### config.mk
export PLATFORM = asap7
export DESIGN_NAME = timer_bank
export DESIGN_NICKNAME = d
export VERILOG_FILES = /design/src/rtl/timer_bank_pkg.sv /design/src/rtl/timer_channel.sv /design/src/rtl/timer_bank.sv
export SDC_FILE = /design/constraint.sdc
export NUM_CORES = 1
export LEC_CHECK = 0
export BUFFER_PORTS_ARGS = -buffer_cell BUFx2_ASAP7_75t_R
export CAP_MARGIN = 30
export CORE_MARGIN = 2
export CORE_UTILIZATION = 57
export CORNER = BC
export DETAILED_ROUTE_END_ITERATION = 8
export PLACE_DENSITY = 0.85
export SLEW_MARGIN = 20
export SYNTH_ARGS = -nofsm -noshare
export SYNTH_HDL_FRONTEND = slang
export SYNTH_SLANG_ARGS = --single-unit
### constraint.sdc
# times in ps, capacitances in fF
create_clock -name clk -period 388 [get_ports clk]
set_clock_uncertainty 10 [all_clocks]
set_input_delay 19.4 -clock clk [delete_from_list [all_inputs] [get_ports clk]]
set_output_delay 19.4 -clock clk [all_outputs]
set_load 2 [all_outputs]
### src/rtl/timer_bank_pkg.sv
// Shared definitions for the timer_bank peripheral: register offsets within a
// channel, CTRL bit positions and the CTRL register layout.
package timer_bank_pkg;

  localparam logic [1:0] REG_CMP    = 2'd0;
  localparam logic [1:0] REG_COUNT  = 2'd1;
  localparam logic [1:0] REG_CTRL   = 2'd2;
  localparam logic [1:0] REG_STATUS = 2'd3;

  localparam int CTRL_EN_BIT  = 0;
  localparam int CTRL_PER_BIT = 1;
  localparam int CTRL_IRQ_BIT = 2;

  typedef struct packed {
    logic irq_en;
    logic periodic;
    logic enable;
  } ctrl_t;

  // Expand the four byte enables into a 32-bit write mask.
  function automatic logic [31:0] be_to_mask(input logic [3:0] be);
    logic [31:0] m;
    for (int i = 0; i < 4; i++) begin
      m[8*i +: 8] = {8{be[i]}};
    end
    return m;
  endfunction

endpackage

### src/rtl/timer_channel.sv
// One timer channel: counter, compare, control and sticky match flag.
// Bus decode lives in timer_bank; this block only sees per-register strobes.
module timer_channel
  import timer_bank_pkg::*;
#(
  parameter int CNT_W = 32
) (
  input  logic             clk,
  input  logic             rst,
  input  logic             cmp_we,
  input  logic [CNT_W-1:0] cmp_wdata,
  input  logic [CNT_W-1:0] cmp_wmask,
  input  logic             ctrl_we,
  input  logic [2:0]       ctrl_wdata,
  input  logic             flag_clr,
  output logic [CNT_W-1:0] count,
  output logic [CNT_W-1:0] cmp,
  output logic [2:0]       ctrl,
  output logic             flag
);

  logic [CNT_W-1:0] count_reg, count_next;
  logic [CNT_W-1:0] cmp_reg, cmp_next;
  ctrl_t            ctrl_reg, ctrl_next;
  logic             flag_reg, flag_next;

  ctrl_t wr_ctrl;
  logic  step;
  logic  hit;
  logic  per_eff;

  assign wr_ctrl = ctrl_t'(ctrl_wdata);

  // A counting step is suppressed by a CMP write or by a CTRL write that
  // disables the channel; a CTRL write that keeps it enabled does not slip.
  assign step    = ctrl_reg.enable && (cmp_reg != '0) && !cmp_we
                   && !(ctrl_we && !wr_ctrl.enable);
  assign hit     = step && (count_reg == cmp_reg - CNT_W'(1));
  assign per_eff = ctrl_we ? wr_ctrl.periodic : ctrl_reg.periodic;

  always_comb begin
    count_next = count_reg;
    cmp_next   = cmp_reg;
    ctrl_next  = ctrl_reg;
    flag_next  = flag_reg;

    if (flag_clr) flag_next = 1'b0;
    if (ctrl_we)  ctrl_next = wr_ctrl;

    if (cmp_we) begin
      cmp_next   = (cmp_reg & ~cmp_wmask) | (cmp_wdata & cmp_wmask);
      count_next = '0;
      flag_next  = 1'b0;
    end else if (ctrl_we && wr_ctrl.enable && !ctrl_reg.enable) begin
      count_next = '0;
    end else if (step) begin
      if (hit) begin
        // Set is evaluated after the clear so it wins on the same edge.
        flag_next = 1'b1;
        if (per_eff) begin
          count_next = '0;
        end else begin
          count_next       = cmp_reg;
          ctrl_next.enable = 1'b0;
        end
      end else begin
        count_next = count_reg + CNT_W'(1);
      end
    end
  end

  always_ff @(posedge clk or negedge rst) begin
    if (!rst) begin
      count_reg <= '0;
      cmp_reg   <= '0;
      ctrl_reg  <= '0;
      flag_reg  <= 1'b0;
    end else begin
      count_reg <= count_next;
      cmp_reg   <= cmp_next;
      ctrl_reg  <= ctrl_next;
      flag_reg  <= flag_next;
    end
  end

  assign count = count_reg;
  assign cmp   = cmp_reg;
  assign ctrl  = ctrl_reg;
  assign flag  = flag_reg;

endmodule

### src/rtl/timer_bank.sv
// Multi-channel timer peripheral on the vproc data-memory bus: address decode,
// NUM_CH timer_channel instances and a one-cycle registered response.
module timer_bank
  import timer_bank_pkg::*;
#(
  parameter int          NUM_CH    = 4,
  parameter int          CNT_W     = 32,
  parameter logic [31:0] BASE_ADDR = 32'h0000_0200
) (
  input  logic              clk,
  input  logic              rst,
  input  logic              vproc_mem_req_o,
  input  logic [31:0]       vproc_mem_addr_o,
  input  logic              vproc_mem_we_o,
  input  logic [3:0]        vproc_mem_be_o,
  input  logic [31:0]       vproc_mem_wdata_o,
  output logic              vproc_mem_rvalid_i,
  output logic              vproc_mem_err_i,
  output logic [31:0]       vproc_mem_rdata_i,
  output logic [NUM_CH-1:0] timer_irq
);

  localparam int          CH_IDX_W = (NUM_CH > 1) ? $clog2(NUM_CH) : 1;
  localparam logic [31:0] SPAN     = 32'(4 * NUM_CH);

  logic [31:0]         off;
  logic                in_range;
  logic [CH_IDX_W-1:0] ch_idx;
  logic [1:0]          reg_k;
  logic                acc_err;
  logic [31:0]         wmask;
  logic [2:0]          wr_ctrl;

  logic [CNT_W-1:0] count_arr [NUM_CH];
  logic [CNT_W-1:0] cmp_arr   [NUM_CH];
  logic [2:0]       ctrl_arr  [NUM_CH];
  logic [NUM_CH-1:0] flag_vec;
  logic [NUM_CH-1:0] irq_en_vec;

  logic [31:0] rd_word;
  logic        rvalid_reg, rvalid_next;
  logic        err_reg, err_next;
  logic [31:0] rdata_reg, rdata_next;

  assign off      = vproc_mem_addr_o - BASE_ADDR;
  assign in_range = (vproc_mem_addr_o >= BASE_ADDR) && (off < SPAN);
  assign ch_idx   = off[CH_IDX_W+1:2];
  assign reg_k    = off[1:0];
  assign acc_err  = !in_range || (vproc_mem_we_o && reg_k == REG_COUNT);
  assign wmask    = be_to_mask(vproc_mem_be_o);
  assign wr_ctrl  = {vproc_mem_wdata_o[CTRL_IRQ_BIT], vproc_mem_wdata_o[CTRL_PER_BIT],
                     vproc_mem_wdata_o[CTRL_EN_BIT]};

  generate
    for (genvar gi = 0; gi < NUM_CH; gi++) begin : g_ch
      logic ch_wr;
      assign ch_wr = vproc_mem_req_o && vproc_mem_we_o && !acc_err
                     && (ch_idx == CH_IDX_W'(gi));

      timer_channel #(.CNT_W(CNT_W)) u_ch (
        .clk        (clk),
        .rst        (rst),
        .cmp_we     (ch_wr && reg_k == REG_CMP),
        .cmp_wdata  (vproc_mem_wdata_o[CNT_W-1:0]),
        .cmp_wmask  (wmask[CNT_W-1:0]),
        .ctrl_we    (ch_wr && reg_k == REG_CTRL && vproc_mem_be_o[0]),
        .ctrl_wdata (wr_ctrl),
        .flag_clr   (ch_wr && reg_k == REG_STATUS && vproc_mem_be_o[0]
                     && vproc_mem_wdata_o[0]),
        .count      (count_arr[gi]),
        .cmp        (cmp_arr[gi]),
        .ctrl       (ctrl_arr[gi]),
        .flag       (flag_vec[gi])
      );

      assign irq_en_vec[gi] = ctrl_arr[gi][CTRL_IRQ_BIT];
    end
  endgenerate

  // Reads observe register state from before the request edge.
  always_comb begin
    rd_word = '0;
    for (int i = 0; i < NUM_CH; i++) begin
      if (ch_idx == CH_IDX_W'(i)) begin
        case (reg_k)
          REG_CMP:   rd_word = 32'(cmp_arr[i]);
          REG_COUNT: rd_word = 32'(count_arr[i]);
          REG_CTRL:  rd_word = {29'b0, ctrl_arr[i]};
          default:   rd_word = {31'b0, flag_vec[i]};
        endcase
      end
    end
  end

  always_comb begin
    rvalid_next = vproc_mem_req_o;
    err_next    = vproc_mem_req_o && acc_err;
    rdata_next  = (vproc_mem_req_o && !acc_err && !vproc_mem_we_o) ? rd_word : '0;
  end

  always_ff @(posedge clk or negedge rst) begin
    if (!rst) begin
      rvalid_reg <= 1'b0;
      err_reg    <= 1'b0;
      rdata_reg  <= '0;
    end else begin
      rvalid_reg <= rvalid_next;
      err_reg    <= err_next;
      rdata_reg  <= rdata_next;
    end
  end

  assign vproc_mem_rvalid_i = rvalid_reg;
  assign vproc_mem_err_i    = err_reg;
  assign vproc_mem_rdata_i  = rdata_reg;
  assign timer_irq          = flag_vec & irq_en_vec;

endmodule

### Word-level counts from Yosys, hierarchy flattened

Cells that the tools add are included.

| storage, ports and cells | value |
|---|---|
| register bits after elaboration | 306 |
| input bits | 72 |
| output and inout port bits | 38 |
| word-level logic and storage cells | 226 |

| operators by class | value |
|---|---|
| add/sub/neg operators | 9 |
| eq/ne operators | 10 |
| reduce and logical (&&, ||, !) cells | 90 |
| mux-type cells | 77 |
| order comparisons | 2 |
| bitwise operators | 11 |

Operators by type and width:

| kind | number |
|---|---|
| $mux 32 | 25 |
| $pmux 32 s3 | 4 |
| $and 32x32->32 | 5 |
| $add 32x1->32 const B | 4 |
| $eq 32x32->1 | 4 |
| $or 32x32->32 | 4 |
| $reduce_bool 32->1 | 4 |
| $sub 32x1->32 const B | 4 |
| $logic_and 1x1->1 | 63 |
| $mux 1 | 48 |
| $ge 32x10->1 const B | 1 |
| $lt 32x5->1 const B | 1 |
| $not 32->32 | 1 |
| $sub 32x10->32 const B | 1 |
| $logic_not 1->1 | 16 |
| $reduce_bool 3->1 | 4 |
| $eq 2x2->1 const B | 4 |
| $and 4x4->4 | 1 |
| $eq 2x1->1 const B | 2 |
| $logic_not 2->1 | 2 |
| $logic_or 1x1->1 | 1 |

### Depth between registers and ports, before layout

Gate-level depths: netlist (run 1).

| depth | value |
|---|---|
| word-level depth | 18 |
| gate-level depth with buffers | 15 |
| gate-level depth less buffers | 10 |

### Cells and area by module

A second synthesis (run 1) with hierarchy kept.

| second synthesis, totals | value |
|---|---|
| cell total of the unflattened synthesis | 3051 |
| area total of the unflattened synthesis | 377.870 sq um |

Modules (own cells, without submodules):

| module | sequential area each (sq um) | instances | area an instance (sq um) | cells each |
|---|---|---|---|---|
| timer_channel (g_ch[0].u_ch ...) | 25.777 | 3 | 81.313 | 660 |
| timer_channel (g_ch[3].u_ch) | 25.777 | 1 | 78.688 | 624 |
| timer_bank | 12.889 | 1 | 55.244 | 447 |

### Worst setup path before layout (run 1)

OpenSTA, ideal clock, no wires.

| timing | value |
|---|---|
| path type | register to register |
| start | register g_ch[2].u_ch.cmp_reg[1] |
| end | register g_ch[2].u_ch.count_reg[24] |
| stages on the path, launching flop included | 15 |
| required time | 363.2 ps |
| library setup time | 14.8 ps |
| path buffers | 4 |
| arrival | 360.7 ps |
| path slack | 2.5 ps |
| clock period less this slack | 385.5 ps |
| cells stage by stage | DFFASRHQNx1 -> AND4x1 -> BUFx3 -> AND4x1 -> BUFx3 -> AND5x1 -> NOR2x1 -> OR5x1 -> OR5x1 -> OR5x1 -> NOR3x1 -> BUFx3 -> BUFx3 -> AO32x1 -> AO21x1 |

| on the way | value |
|---|---|
| word-level cells in the longest chain between the ends | 9 |
| elaborated cells on any way between the ends | 12 |
| classes of those cells | add/sub (1); eq/ne (1); mux (4); reduce/logical (6) |

Ends and longest elaborated chain:

| what | line | text |
|---|---|---|
| from (decl) | timer_channel.sv:23 | `logic [CNT_W-1:0] cmp_reg, cmp_next;` |
| from (signal assigned) | timer_channel.sv:80 | `cmp_reg <= cmp_next;` |
| parallel branches: the longest is 9 deep, another holds $sub 32x1->32 | -- |  |
| to (signal assigned) | timer_channel.sv:79 | `count_reg <= count_next;` |
| to (decl) | timer_channel.sv:22 | `logic [CNT_W-1:0] count_reg, count_next;` |

Several ways; the timed one is not identified. The select of a mux whose other input is x is not followed.
A chain may end at the register's enable or synchronous reset.

### Worst setup path in the final report (run 1)

| timing | value |
|---|---|
| start | register g_ch[2].u_ch.cmp_reg[0] |
| end | register g_ch[2].u_ch.count_reg[1] |

The elaborated chain is that of the path after synthesis.

==> flow_summary.yaml, run 1 <==
timing:
  setup_violations: 0
  relSlewSlack_pct: 5.417
  finalWorstSetupSlack_ps: 3.955
  fmax_mhz: 2604
  hold_ws_ps: 4.906
  period_share_pct: 98.98
  hold_violations: 0
  slew_violations: 0
  tns_ps: 0
  grt_setup_unrepaired: "false"
  tightest_slew_ps: 302.7
  finalCriticalPeriod_ps: 384.0
route:
  via_per_inst: 8.648
  drc: 0
  detail-route-antenna-nets: 0
  drt_wl_total_mm: 11.04
  wire_per_inst_um: 2.962
  firstDrtPassIters: 4
  vias: 32240
  drtIter0Drc: 1258
setup_path:
  arrival_ps: 438
  critical_path_required_ps: 442
  cp_max_fo: 20
  critPathKind: "reg -> reg"
  cp-start-kind: "register"
  cp-end-kind: "register"
floorplanning:
  coreArea_um2: 623.7
  dieArea_um2: 852.1
  rows: 92
  io_pins: 110
  die_w_um: 29.19
  die_h_um: 29.19
  start_util_pct: 57.99
pwr:
  p_leak_nw: 273.7
  power.switching_uw: 607.8
  p_int_mw: 1.402
  powerDensity_mw_per_mm2: 4841
  seqPwrFrac_pct: 41.4
  power_mw: 2.010
  clkPwrFrac_pct: 46.5
  peakVddDrop_mv: 3.773
  switching_share_pct: 30.24
  power_frac_comb_pct: 12.2
synthesis:
  yosys.area_share.adder_pct: 0.03628
  synth_area_leaders: "DFFASRHQNx1 32%, XNOR2x2 5.7%, OA21x2 5.6%"
  ys_ff_latch: 306
  yosysTopAreaCell: "DFFASRHQNx1"
  synthXorXnorAreaFrac_pct: 7.582
  synth_area_um2: 361.7
  syn_area_per_cell_um2: 0.1262
  synth_comb_area_leader: "simple AND/OR/NAND/NOR gates"
  synthArstFlopShare_pct: 100.0
  synth_compound_area_share_pct: 23.81
  synth_cell_types: 46
  syn_inst: 2866
  ys_seq_area_share_pct: 32.07
  netlist.area_leader.share_pct: 32.07
  ys_top_cells_by_count: "345 x INVx1, 306 x DFFASRHQNx1, 221 x BUFx2"
  synth-main-ff-cell: "DFFASRHQNx1"
  synth.most_common_cell: "INVx1"
  yosysWarningCount: 1
  synth-simple-area-share_pct: 27.34
finish:
  final_area_um2: 415.2
  fin_util_pct: 66.57
  fillers: 2808
  drive_gt1_share_pct: 35.00
  seqCellArea_um2: 116.0
  instances_no_fill: 3728
  multiInputGateArea_um2: 212.7
  syn2layout_area_growth_pct: 14.79
  nNetsFinal: 3558
  diodes: 0
place:
  placed_cell_area_um2: 393.1
  place.gp.congestion: 0.6616
  io_buffers: 109
  dp_slack_ps: 5.175
  dp_cells: 3501
  dp_hpwl_mm: 8.379
global_route:
  grt.overflow.total: 0
  track_usage_pct: 14.77
  grt_max_degree: 106
  grt_pass1_vias: 27900
  grt_pass1_wl_mm: 16.04
clocking:
  clock_sinks: 306
  root_buffer: "BUFx8"
  h-tree-depth: 1
  clkTransAtPathRegs_ps: 17
  clkLatencyLatePin_ps: 72
  cts_buffers: 18
  cts_tree: "built"
  cts_buffer_depth: 3
min_path:
  hold_path_class: "in -> reg"
run:
  drv_cap: 0
status:
  status: "finished, final reports clean"
==> what timing repair did <==
| item | 4_1_cts | 5_1_grt |
|---|---|---|
| hold endpoints to repair | 406 | 0 |
| hold buffers | 194 | 0 |
| gates resized for setup | 0 | 8 |
| setup endpoints to repair | 0 | 58 |
| setup buffers | 0 | 2 |
==> cells in the final DEF, fill, tap and decap left out, types with 33 or more instances in the layout <==
cell	Yosys	layout
AND3x1	114	113
NOR2x1	109	109
AO21x1	212	212
OA22x2	37	37
AND4x1	128	122
NAND2x1	204	204
OR3x1	148	148
OR2x2	54	54
OR4x1	57	57
OA21x2	199	199
BUFx3	17	214
XOR2x2	43	43
AOI21x1	36	36
OR5x1	35	35
AND5x1	58	58
OAI22x1	37	37
BUFx2	221	303
AO32x1	65	65
XNOR2x2	128	128
AO22x1	33	33
INVx1	345	345
DFFASRHQNx1	306	306
AND2x2	96	95
TIEHIx1	1	306
==> worst max-delay path: stages, from the launching register on <==
cell and delay (ps):
DFFASRHQNx1 45, AND4x2 34, AND5x1 39, AND3x1 21, XNOR2x2 25, OR5x1 31, OR5x1 31, OR5x1 42
AND2x2 23, BUFx3 23, AO32x1 28, AO21x1 16
==> path summary, 6_finish.rpt <==
| check | from | end | cells after the start | slack, ps |
|---|---|---|---|---|
| max in group asynchronous | rst | g_ch[3].u_ch.count[23] | 7 | 210 |
| min in group asynchronous | rst | g_ch[0].u_ch.cmp[15] | 6 | 7 |
| worst min register to register | g_ch[3].u_ch.count[6] | g_ch[3].u_ch.count[6] | 1 | 34 |
| worst max register to register | g_ch[2].u_ch.cmp[0] | g_ch[2].u_ch.count[1] | 11 | 4 |
| worst max-delay path | g_ch[2].u_ch.cmp[0] | g_ch[2].u_ch.count[1] | 11 | 4 |
| worst min-delay path | vproc_mem_wdata_o[0] | g_ch[2].u_ch.cmp[0] | 4 | 5 |
==> layer usage <==
| layer | GRT usage [%] | vias up | wire length, µm | share of wire [%] |
|---|---|---|---|---|
| M2 | 31.33 | 16730 | 2826 | 26 |
| M6 | 0.07816 | 0 | 30 | 0.27 |
| M4 | 5.908 | 458 | 2281 | 21 |
| M5 | 3.830 | 22 | 514 | 4.7 |
| M3 | 30.85 | 3924 | 5391 | 49 |
| M1 | - | 11110 | - | - |
| M7 | 0.03257 | - | 0 | 0 |
==> final cells by class <==
type | count | area share, %
Inverter | 345 | 3.635
Tie cell | 306 | 3.224
Tap cell | 231 | 1.622
Sequential cell | 306 | 27.94
Clock inverter | 7 | 0.2704
Timing Repair Buffer | 536 | 10.51
Clock buffer | 24 | 1.563
Multi-Input combinational cell | 1973 | 51.23
==> power groups by stage <==
stage          logic, mW  clock network (mW)  registers (mW)
4_1_cts            0.235               0.930           0.832
2_1_floorplan      0.120                   0           0.852
6_report           0.244               0.934           0.832
5_1_grt            0.251               0.961           0.830
3_5_place_dp       0.199                   0           0.852
3_3_place_gp       0.198                   0           0.852
==> logic make-up (layout without fill, tap and decap cells) <==
group | count (synthesis) | after routing
flops | 306 | 306
other cells | 1 | 306
fa+ha+maj | 1 | 1
xor+xnor | 171 | 171
simple gates | 1040 | 1040
compound gates | 761 | 761
buf+inv | 586 | 912
(Power assumes the default switching activity.)
==> run 2: changes to the inputs <==
--- a/config.mk
+++ b/config.mk
@@ -8,10 +8,11 @@
 export BUFFER_PORTS_ARGS = -buffer_cell BUFx2_ASAP7_75t_R
 export CAP_MARGIN = 30
 export CORE_MARGIN = 2
-export CORE_UTILIZATION = 57
+export CORE_UTILIZATION = 58
 export CORNER = BC
+export CTS_BUF_LIST = BUFx4_ASAP7_75t_R BUFx8_ASAP7_75t_R
 export DETAILED_ROUTE_END_ITERATION = 8
-export PLACE_DENSITY = 0.85
+export PLACE_DENSITY = 0.87
 export SLEW_MARGIN = 20
 export SYNTH_ARGS = -nofsm -noshare
 export SYNTH_HDL_FRONTEND = slang
==> run 2 against run 1 <==
  * The run now ends with negative setup slack unresolved
  * Utilization rose by 0.88 points
  * Cell count fell by 1.4%
  * Combinational power fell by 2%
  * Critical path depth fell by 1
==> flow_summary.yaml, run 2 (synthesized netlist as in run 1, its figures left out) <==
timing:
  fmax_mhz: 2544
  tightest_slew_ps: 222.1
  finalWorstSetupSlack_ps: -5.075
  slew_violations: 0
  relSlewSlack_pct: 30.60
  period_share_pct: 101.3
  setup_violations: 6
  hold_violations: 0
  finalCriticalPeriod_ps: 393.1
  grt_setup_unrepaired: "true"
  tns_ps: -18.65
setup_path:
  ff2ff_setup_slack_ps: -5
  cp-start-kind: "register"
  critPathKind: "reg -> reg"
  arrival_ps: 445
  critical_path_required_ps: 440
  slowest_delay_ps: 58
  cp_max_fo: 54
  path_cells: "BUFx3 -> AND5x1 -> AND4x1 -> AND4x1 -> AO21x1 -> AOI21x1 -> BUFx6f -> OA211x2 -> OA21x2 -> OR3x1"
  cp-end-kind: "register"
  slowest_stage: "OA211x2"
  cpMostUsedCell: "AND4x1"
finish:
  nNetsFinal: 3539
  syn2layout_area_growth_pct: 14.05
  diodes: 0
  final_cell_mix: "345 x INVx1, 306 x DFFASRHQNx1, 306 x TIEHIx1"
  final_common_cell: "INVx1"
  drive_gt1_share_pct: 34.88
pwr:
  clkPwrFrac_pct: 49.9
  power_frac_comb_pct: 11.1
  p_int_mw: 1.497
  power.switching_uw: 639.5
  p_leak_nw: 270.9
  switching_share_pct: 29.92
  power_mw: 2.137
  powerDensity_mw_per_mm2: 5181
  peakVddDrop_mv: 2.245
  seqPwrFrac_pct: 39.0
clocking:
  h-tree-depth: 2
  root_buffer: "BUFx8"
  clkLatencyLatePin_ps: 68
  cts_buffer_depth: 3
  clock_sinks: 306
  cts_buffers: 39
  cts_tree: "built"
  clkTransAtPathRegs_ps: 13
global_route:
  grt.overflow.total: 0
  grt_util_m2_pct: 31.40
  grt_busiest_layer: "M3"
  grt_use_m3_pct: 31.68
  gr-usage-m4_pct: 7.081
  grt_pass1_wl_mm: 16.23
  track_usage_pct: 15.35
  grt_max_degree: 104
  grt_pass1_vias: 28290
route:
  via_per_inst: 8.768
  wire_per_inst_um: 3.035
  drc: 0
  firstDrtPassIters: 5
  vias: 32240
  drtIter0Drc: 1173
  drt_wl_total_mm: 11.16
  detail-route-antenna-nets: 0
run:
  drv_cap: 0
floorplanning:
  dieArea_um2: 839.4
  start_util_pct: 59.14
  rows: 91
  coreArea_um2: 611.6
  io_pins: 110
  die_w_um: 28.97
  die_h_um: 28.97
place:
  place.gp.congestion: 0.6582
  dp_hpwl_mm: 8.341
  io_buffers: 109
status:
  status: "complete, but fails checks"
  failed_checks: "negative setup slack"
min_path:
  hold_path_class: "in -> reg"
run 2: critical path, delay by kind of cell, from the launching register on:
kind,cells,cell delay (ps)
buffers and inverters,2,42
AOI/OAI and AO/OA,4,117
DFF,1,43
and+or+nand+nor,4,134
run 2: cell type report:
type                    instances  area, µm²
tie cells                     306      13.38
clock buffers                  51      8.486
multi-input cells            1973      212.8
well taps                     182      5.307
inverters                     345      15.09
flip-flops and latches        306      116.0
repair buffers                496      40.21
clock inverters                18      1.268
fillers                      2765      199.1
run 2: repair_timing:
item | 4_1_cts | 5_1_grt
hold buffers | 166 | 0
resized for setup | 0 | 7
hold endpoints to repair | 441 | 0
setup buffers | 0 | 5
endpoints found under the setup margin | 0 | 36
run 2: metal layers:
metal / wire, µm / vias up / part of all wire (%)
M7: 24 / - / 0.22
M6: 25 / 6 / 0.22
M1: - / 11090 / -
M2: 2781 / 16680 / 25
M5: 592 / 30 / 5.3
M4: 2339 / 543 / 21
M3: 5396 / 3894 / 48
run 2: worst paths after layout:
path / end / cells past startpoint / startpoint
setup / recovery: g_ch[0].u_ch.count[26] / 10 / g_ch[0].u_ch.cmp[14]
hold / removal: g_ch[1].u_ch.cmp[19] / 5 / vproc_mem_wdata_o[19]
setup reg to reg: g_ch[0].u_ch.count[26] / 10 / g_ch[0].u_ch.cmp[14]
hold reg to reg: g_ch[3].u_ch.count[6] / 1 / g_ch[3].u_ch.count[6]
max in group asynchronous: g_ch[3].u_ch.ctrl[2] / 7 / rst
min in group asynchronous: g_ch[0].u_ch.cmp[13] / 5 / rst
run 2: power by group through the flow:
stage          sequential [mW]  clock, mW  combinational [mW]
2_1_floorplan            0.852          0               0.120
3_3_place_gp             0.852          0               0.197
3_5_place_dp             0.852          0               0.199
4_1_cts                  0.833       1.05               0.229
5_1_grt                  0.833       1.10               0.244
6_report                 0.833       1.07               0.238
run 2: through the flow:
step	setup slack (ps)	hold slack (ps)	area [µm²]	std cells	util, %
after floorplan	2.491	-7.504	375.0	3171	-
after global placement	6.334	12.85	390.0	3437	63.76
after detailed placement	0.4348	13.07	390.0	3437	63.76
after CTS	3.762	0.2189	411.8	3672	67.33
after global routing	-0.3215	0.6526	412.5	3677	67.44
final	-5.075	3.392	412.5	3677	67.44
==> run 3: changes to the inputs <==
==> constraint.sdc (replaced) <==
# times in ps, capacitances in fF
create_clock -name clk -period 388 [get_ports clk]
set_clock_uncertainty 10 [all_clocks]
set_input_delay 38.8 -clock clk [delete_from_list [all_inputs] [get_ports clk]]
set_output_delay 38.8 -clock clk [all_outputs]
set_load 2 [all_outputs]
==> run 3 against run 2 <==
  * The run now ends clean
  * First-iteration DRC count is 3.0% lower
  * Worst hold slack is essentially flat
  * Maximum frequency up 1.7%
  * Utilization shrank 0.56 points
  * Sequential share of layout area up 0.23 points
  * Combinational power decreased by 6%
  * Global-route usage down 0.49 points
  * Final area fell by 0.83%
  * Via count is 1.5% lower
  * Non-clock buffer count down 64
  * Highest routed layer unchanged
==> flow_summary.yaml, run 3 (synthesized netlist as in run 1, its figures left out) <==
setup_path:
  cp-startpoint: "g_ch[2].u_ch.cmp[3]"
  cp-end-kind: "register"
  critPathKind: "reg -> reg"
  arrival_ps: 436
  cp_max_fo: 27
  ff2ff_setup_slack_ps: 2
  critical_path_required_ps: 438
  r2r-start: "g_ch[2].u_ch.cmp[3]"
  cp-start-kind: "register"
finish:
  final_area_um2: 409.1
  fillers: 2864
  drive_gt1_share_pct: 33.61
  nNetsFinal: 3474
  diodes: 0
  fin_util_pct: 66.89
  final_common_cell: "INVx1"
  final_cell_mix: "345 x INVx1, 306 x DFFASRHQNx1, 306 x TIEHIx1"
  syn2layout_area_growth_pct: 13.10
clocking:
  cts_buffers: 38
  clkTransAtPathRegs_ps: 12
  cts_tree: "built"
  root_buffer: "BUFx8"
  clkLatencyLatePin_ps: 68
  clock_sinks: 306
  h-tree-depth: 2
  cts_buffer_depth: 3
route:
  drc: 0
  wl_m2_mm: 2.750
  highest_layer: "M7"
  detail-route-antenna-nets: 0
  wire_per_inst_um: 2.997
  firstDrtPassIters: 4
  m4_length_mm: 2.283
  via_per_inst: 8.795
  vias: 31750
  drt_wl_total_mm: 10.82
  routed-wl-m3_mm: 5.176
  drtIter0Drc: 1138
timing:
  period_share_pct: 99.58
  finalCriticalPeriod_ps: 386.4
  slew_violations: 0
  hold_ws_ps: 3.400
  relSlewSlack_pct: 43.37
  hold_violations: 0
  grt_setup_unrepaired: "false"
  fmax_mhz: 2588
  setup_violations: 0
  tightest_slew_ps: 181.2
  finalWorstSetupSlack_ps: 1.629
floorplanning:
  rows: 91
  die_h_um: 28.97
  start_util_pct: 59.14
  dieArea_um2: 839.4
  die_w_um: 28.97
  io_pins: 110
  coreArea_um2: 611.6
status:
  status: "finished, final reports clean"
place:
  dp_hpwl_mm: 8.291
  placed_cell_area_um2: 393.4
  io_buffers: 109
  dp_slack_ps: -12.02
  place.gp.congestion: 0.6798
pwr:
  powerDensity_mw_per_mm2: 5284
  peakVddDrop_mv: 2.509
  power_mw: 2.161
  p_leak_nw: 270.7
global_route:
  grt_pass1_vias: 27790
  track_usage_pct: 14.87
  grt.overflow.total: 0
  grt_max_degree: 67
  grt_pass1_wl_mm: 15.70
run:
  drv_cap: 0
min_path:
  hold_start: "vproc_mem_wdata_o[2]"
  hold_path_class: "in -> reg"
## run 3: cell count changes in the layout (fill, tap and decap cells not counted), moves of 2 or more
| cell | change |
|---|---|
| BUFx8 | +6 |
| INVx2 | -2 |
| BUFx2 | -96 |
| BUFx3 | +23 |
| BUFx6f | +9 |
| INVx3 | -8 |
## run 3: layer usage
| metal | vias up | track usage, % |
|---|---|---|
| M7 | - | 0.3401 |
| M6 | 12 | 0.1604 |
| M5 | 20 | 4.679 |
| M4 | 481 | 6.824 |
| M3 | 3701 | 30.19 |
| M2 | 16580 | 30.89 |
| M1 | 10960 | - |
## run 3: metrics by stage
step / setup TNS, ps / cells
floorplan: 0 / 3171
global route: 0 / 3610
CTS: 0 / 3607
detailed placement: -242.5 / 3471
finish: 0 / 3610
global placement: -41.45 / 3471
## run 3: layout make-up
| cell class | count | area, µm² | area share (%) |
|---|---|---|---|
| timing repair buffer | 432 | 36.45 | 8.910 |
| sequential | 306 | 116.0 | 28.35 |
| inverter | 345 | 15.09 | 3.689 |
| multi-input combinational | 1973 | 212.7 | 51.99 |
| tie | 306 | 13.38 | 3.272 |
| clock buffer | 58 | 9.637 | 2.356 |
| tap | 182 | 5.307 | 1.297 |
| clock inverter | 8 | 0.5540 | 0.1354 |
## run 3: timing repair
| action | CTS | global route |
|---|---|---|
| hold buffers | 69 | 1 |
| setup buffers | 1 | 2 |
| pin swaps | 1 | 0 |
| gates resized for setup | 1 | 5 |
| setup endpoints to repair | 10 | 27 |
| endpoints found under the hold margin | 175 | 2 |
## run 3: critical path: stages (launching register included)
cell,delay (ps)
DFFASRHQNx1,43
AND4x1,34
BUFx3,22
XNOR2x2,25
OA211x2,21
OR3x1,20
OR5x1,35
OR5x1,30
OR5x1,39
AND2x2,21
BUFx4f,23
AO32x1,29
AO21x2,18
## run 3: final timing paths
| check | end | cells past startpoint |
|---|---|---|
| worst max-delay path | g_ch[2].u_ch.count[30] | 12 |
| worst min-delay path | g_ch[3].u_ch.ctrl[2] | 3 |
| worst max register to register | g_ch[2].u_ch.count[30] | 12 |
| worst min register to register | g_ch[3].u_ch.count[6] | 1 |
| max in group asynchronous | g_ch[3].u_ch.count[14] | 5 |
| min in group asynchronous | g_ch[0].u_ch.cmp[4] | 5 |
## run 3: where the power goes
group          switching [mW]  internal, mW
registers            0.000111         0.833
logic                   0.147        0.0760
clock network           0.464         0.641
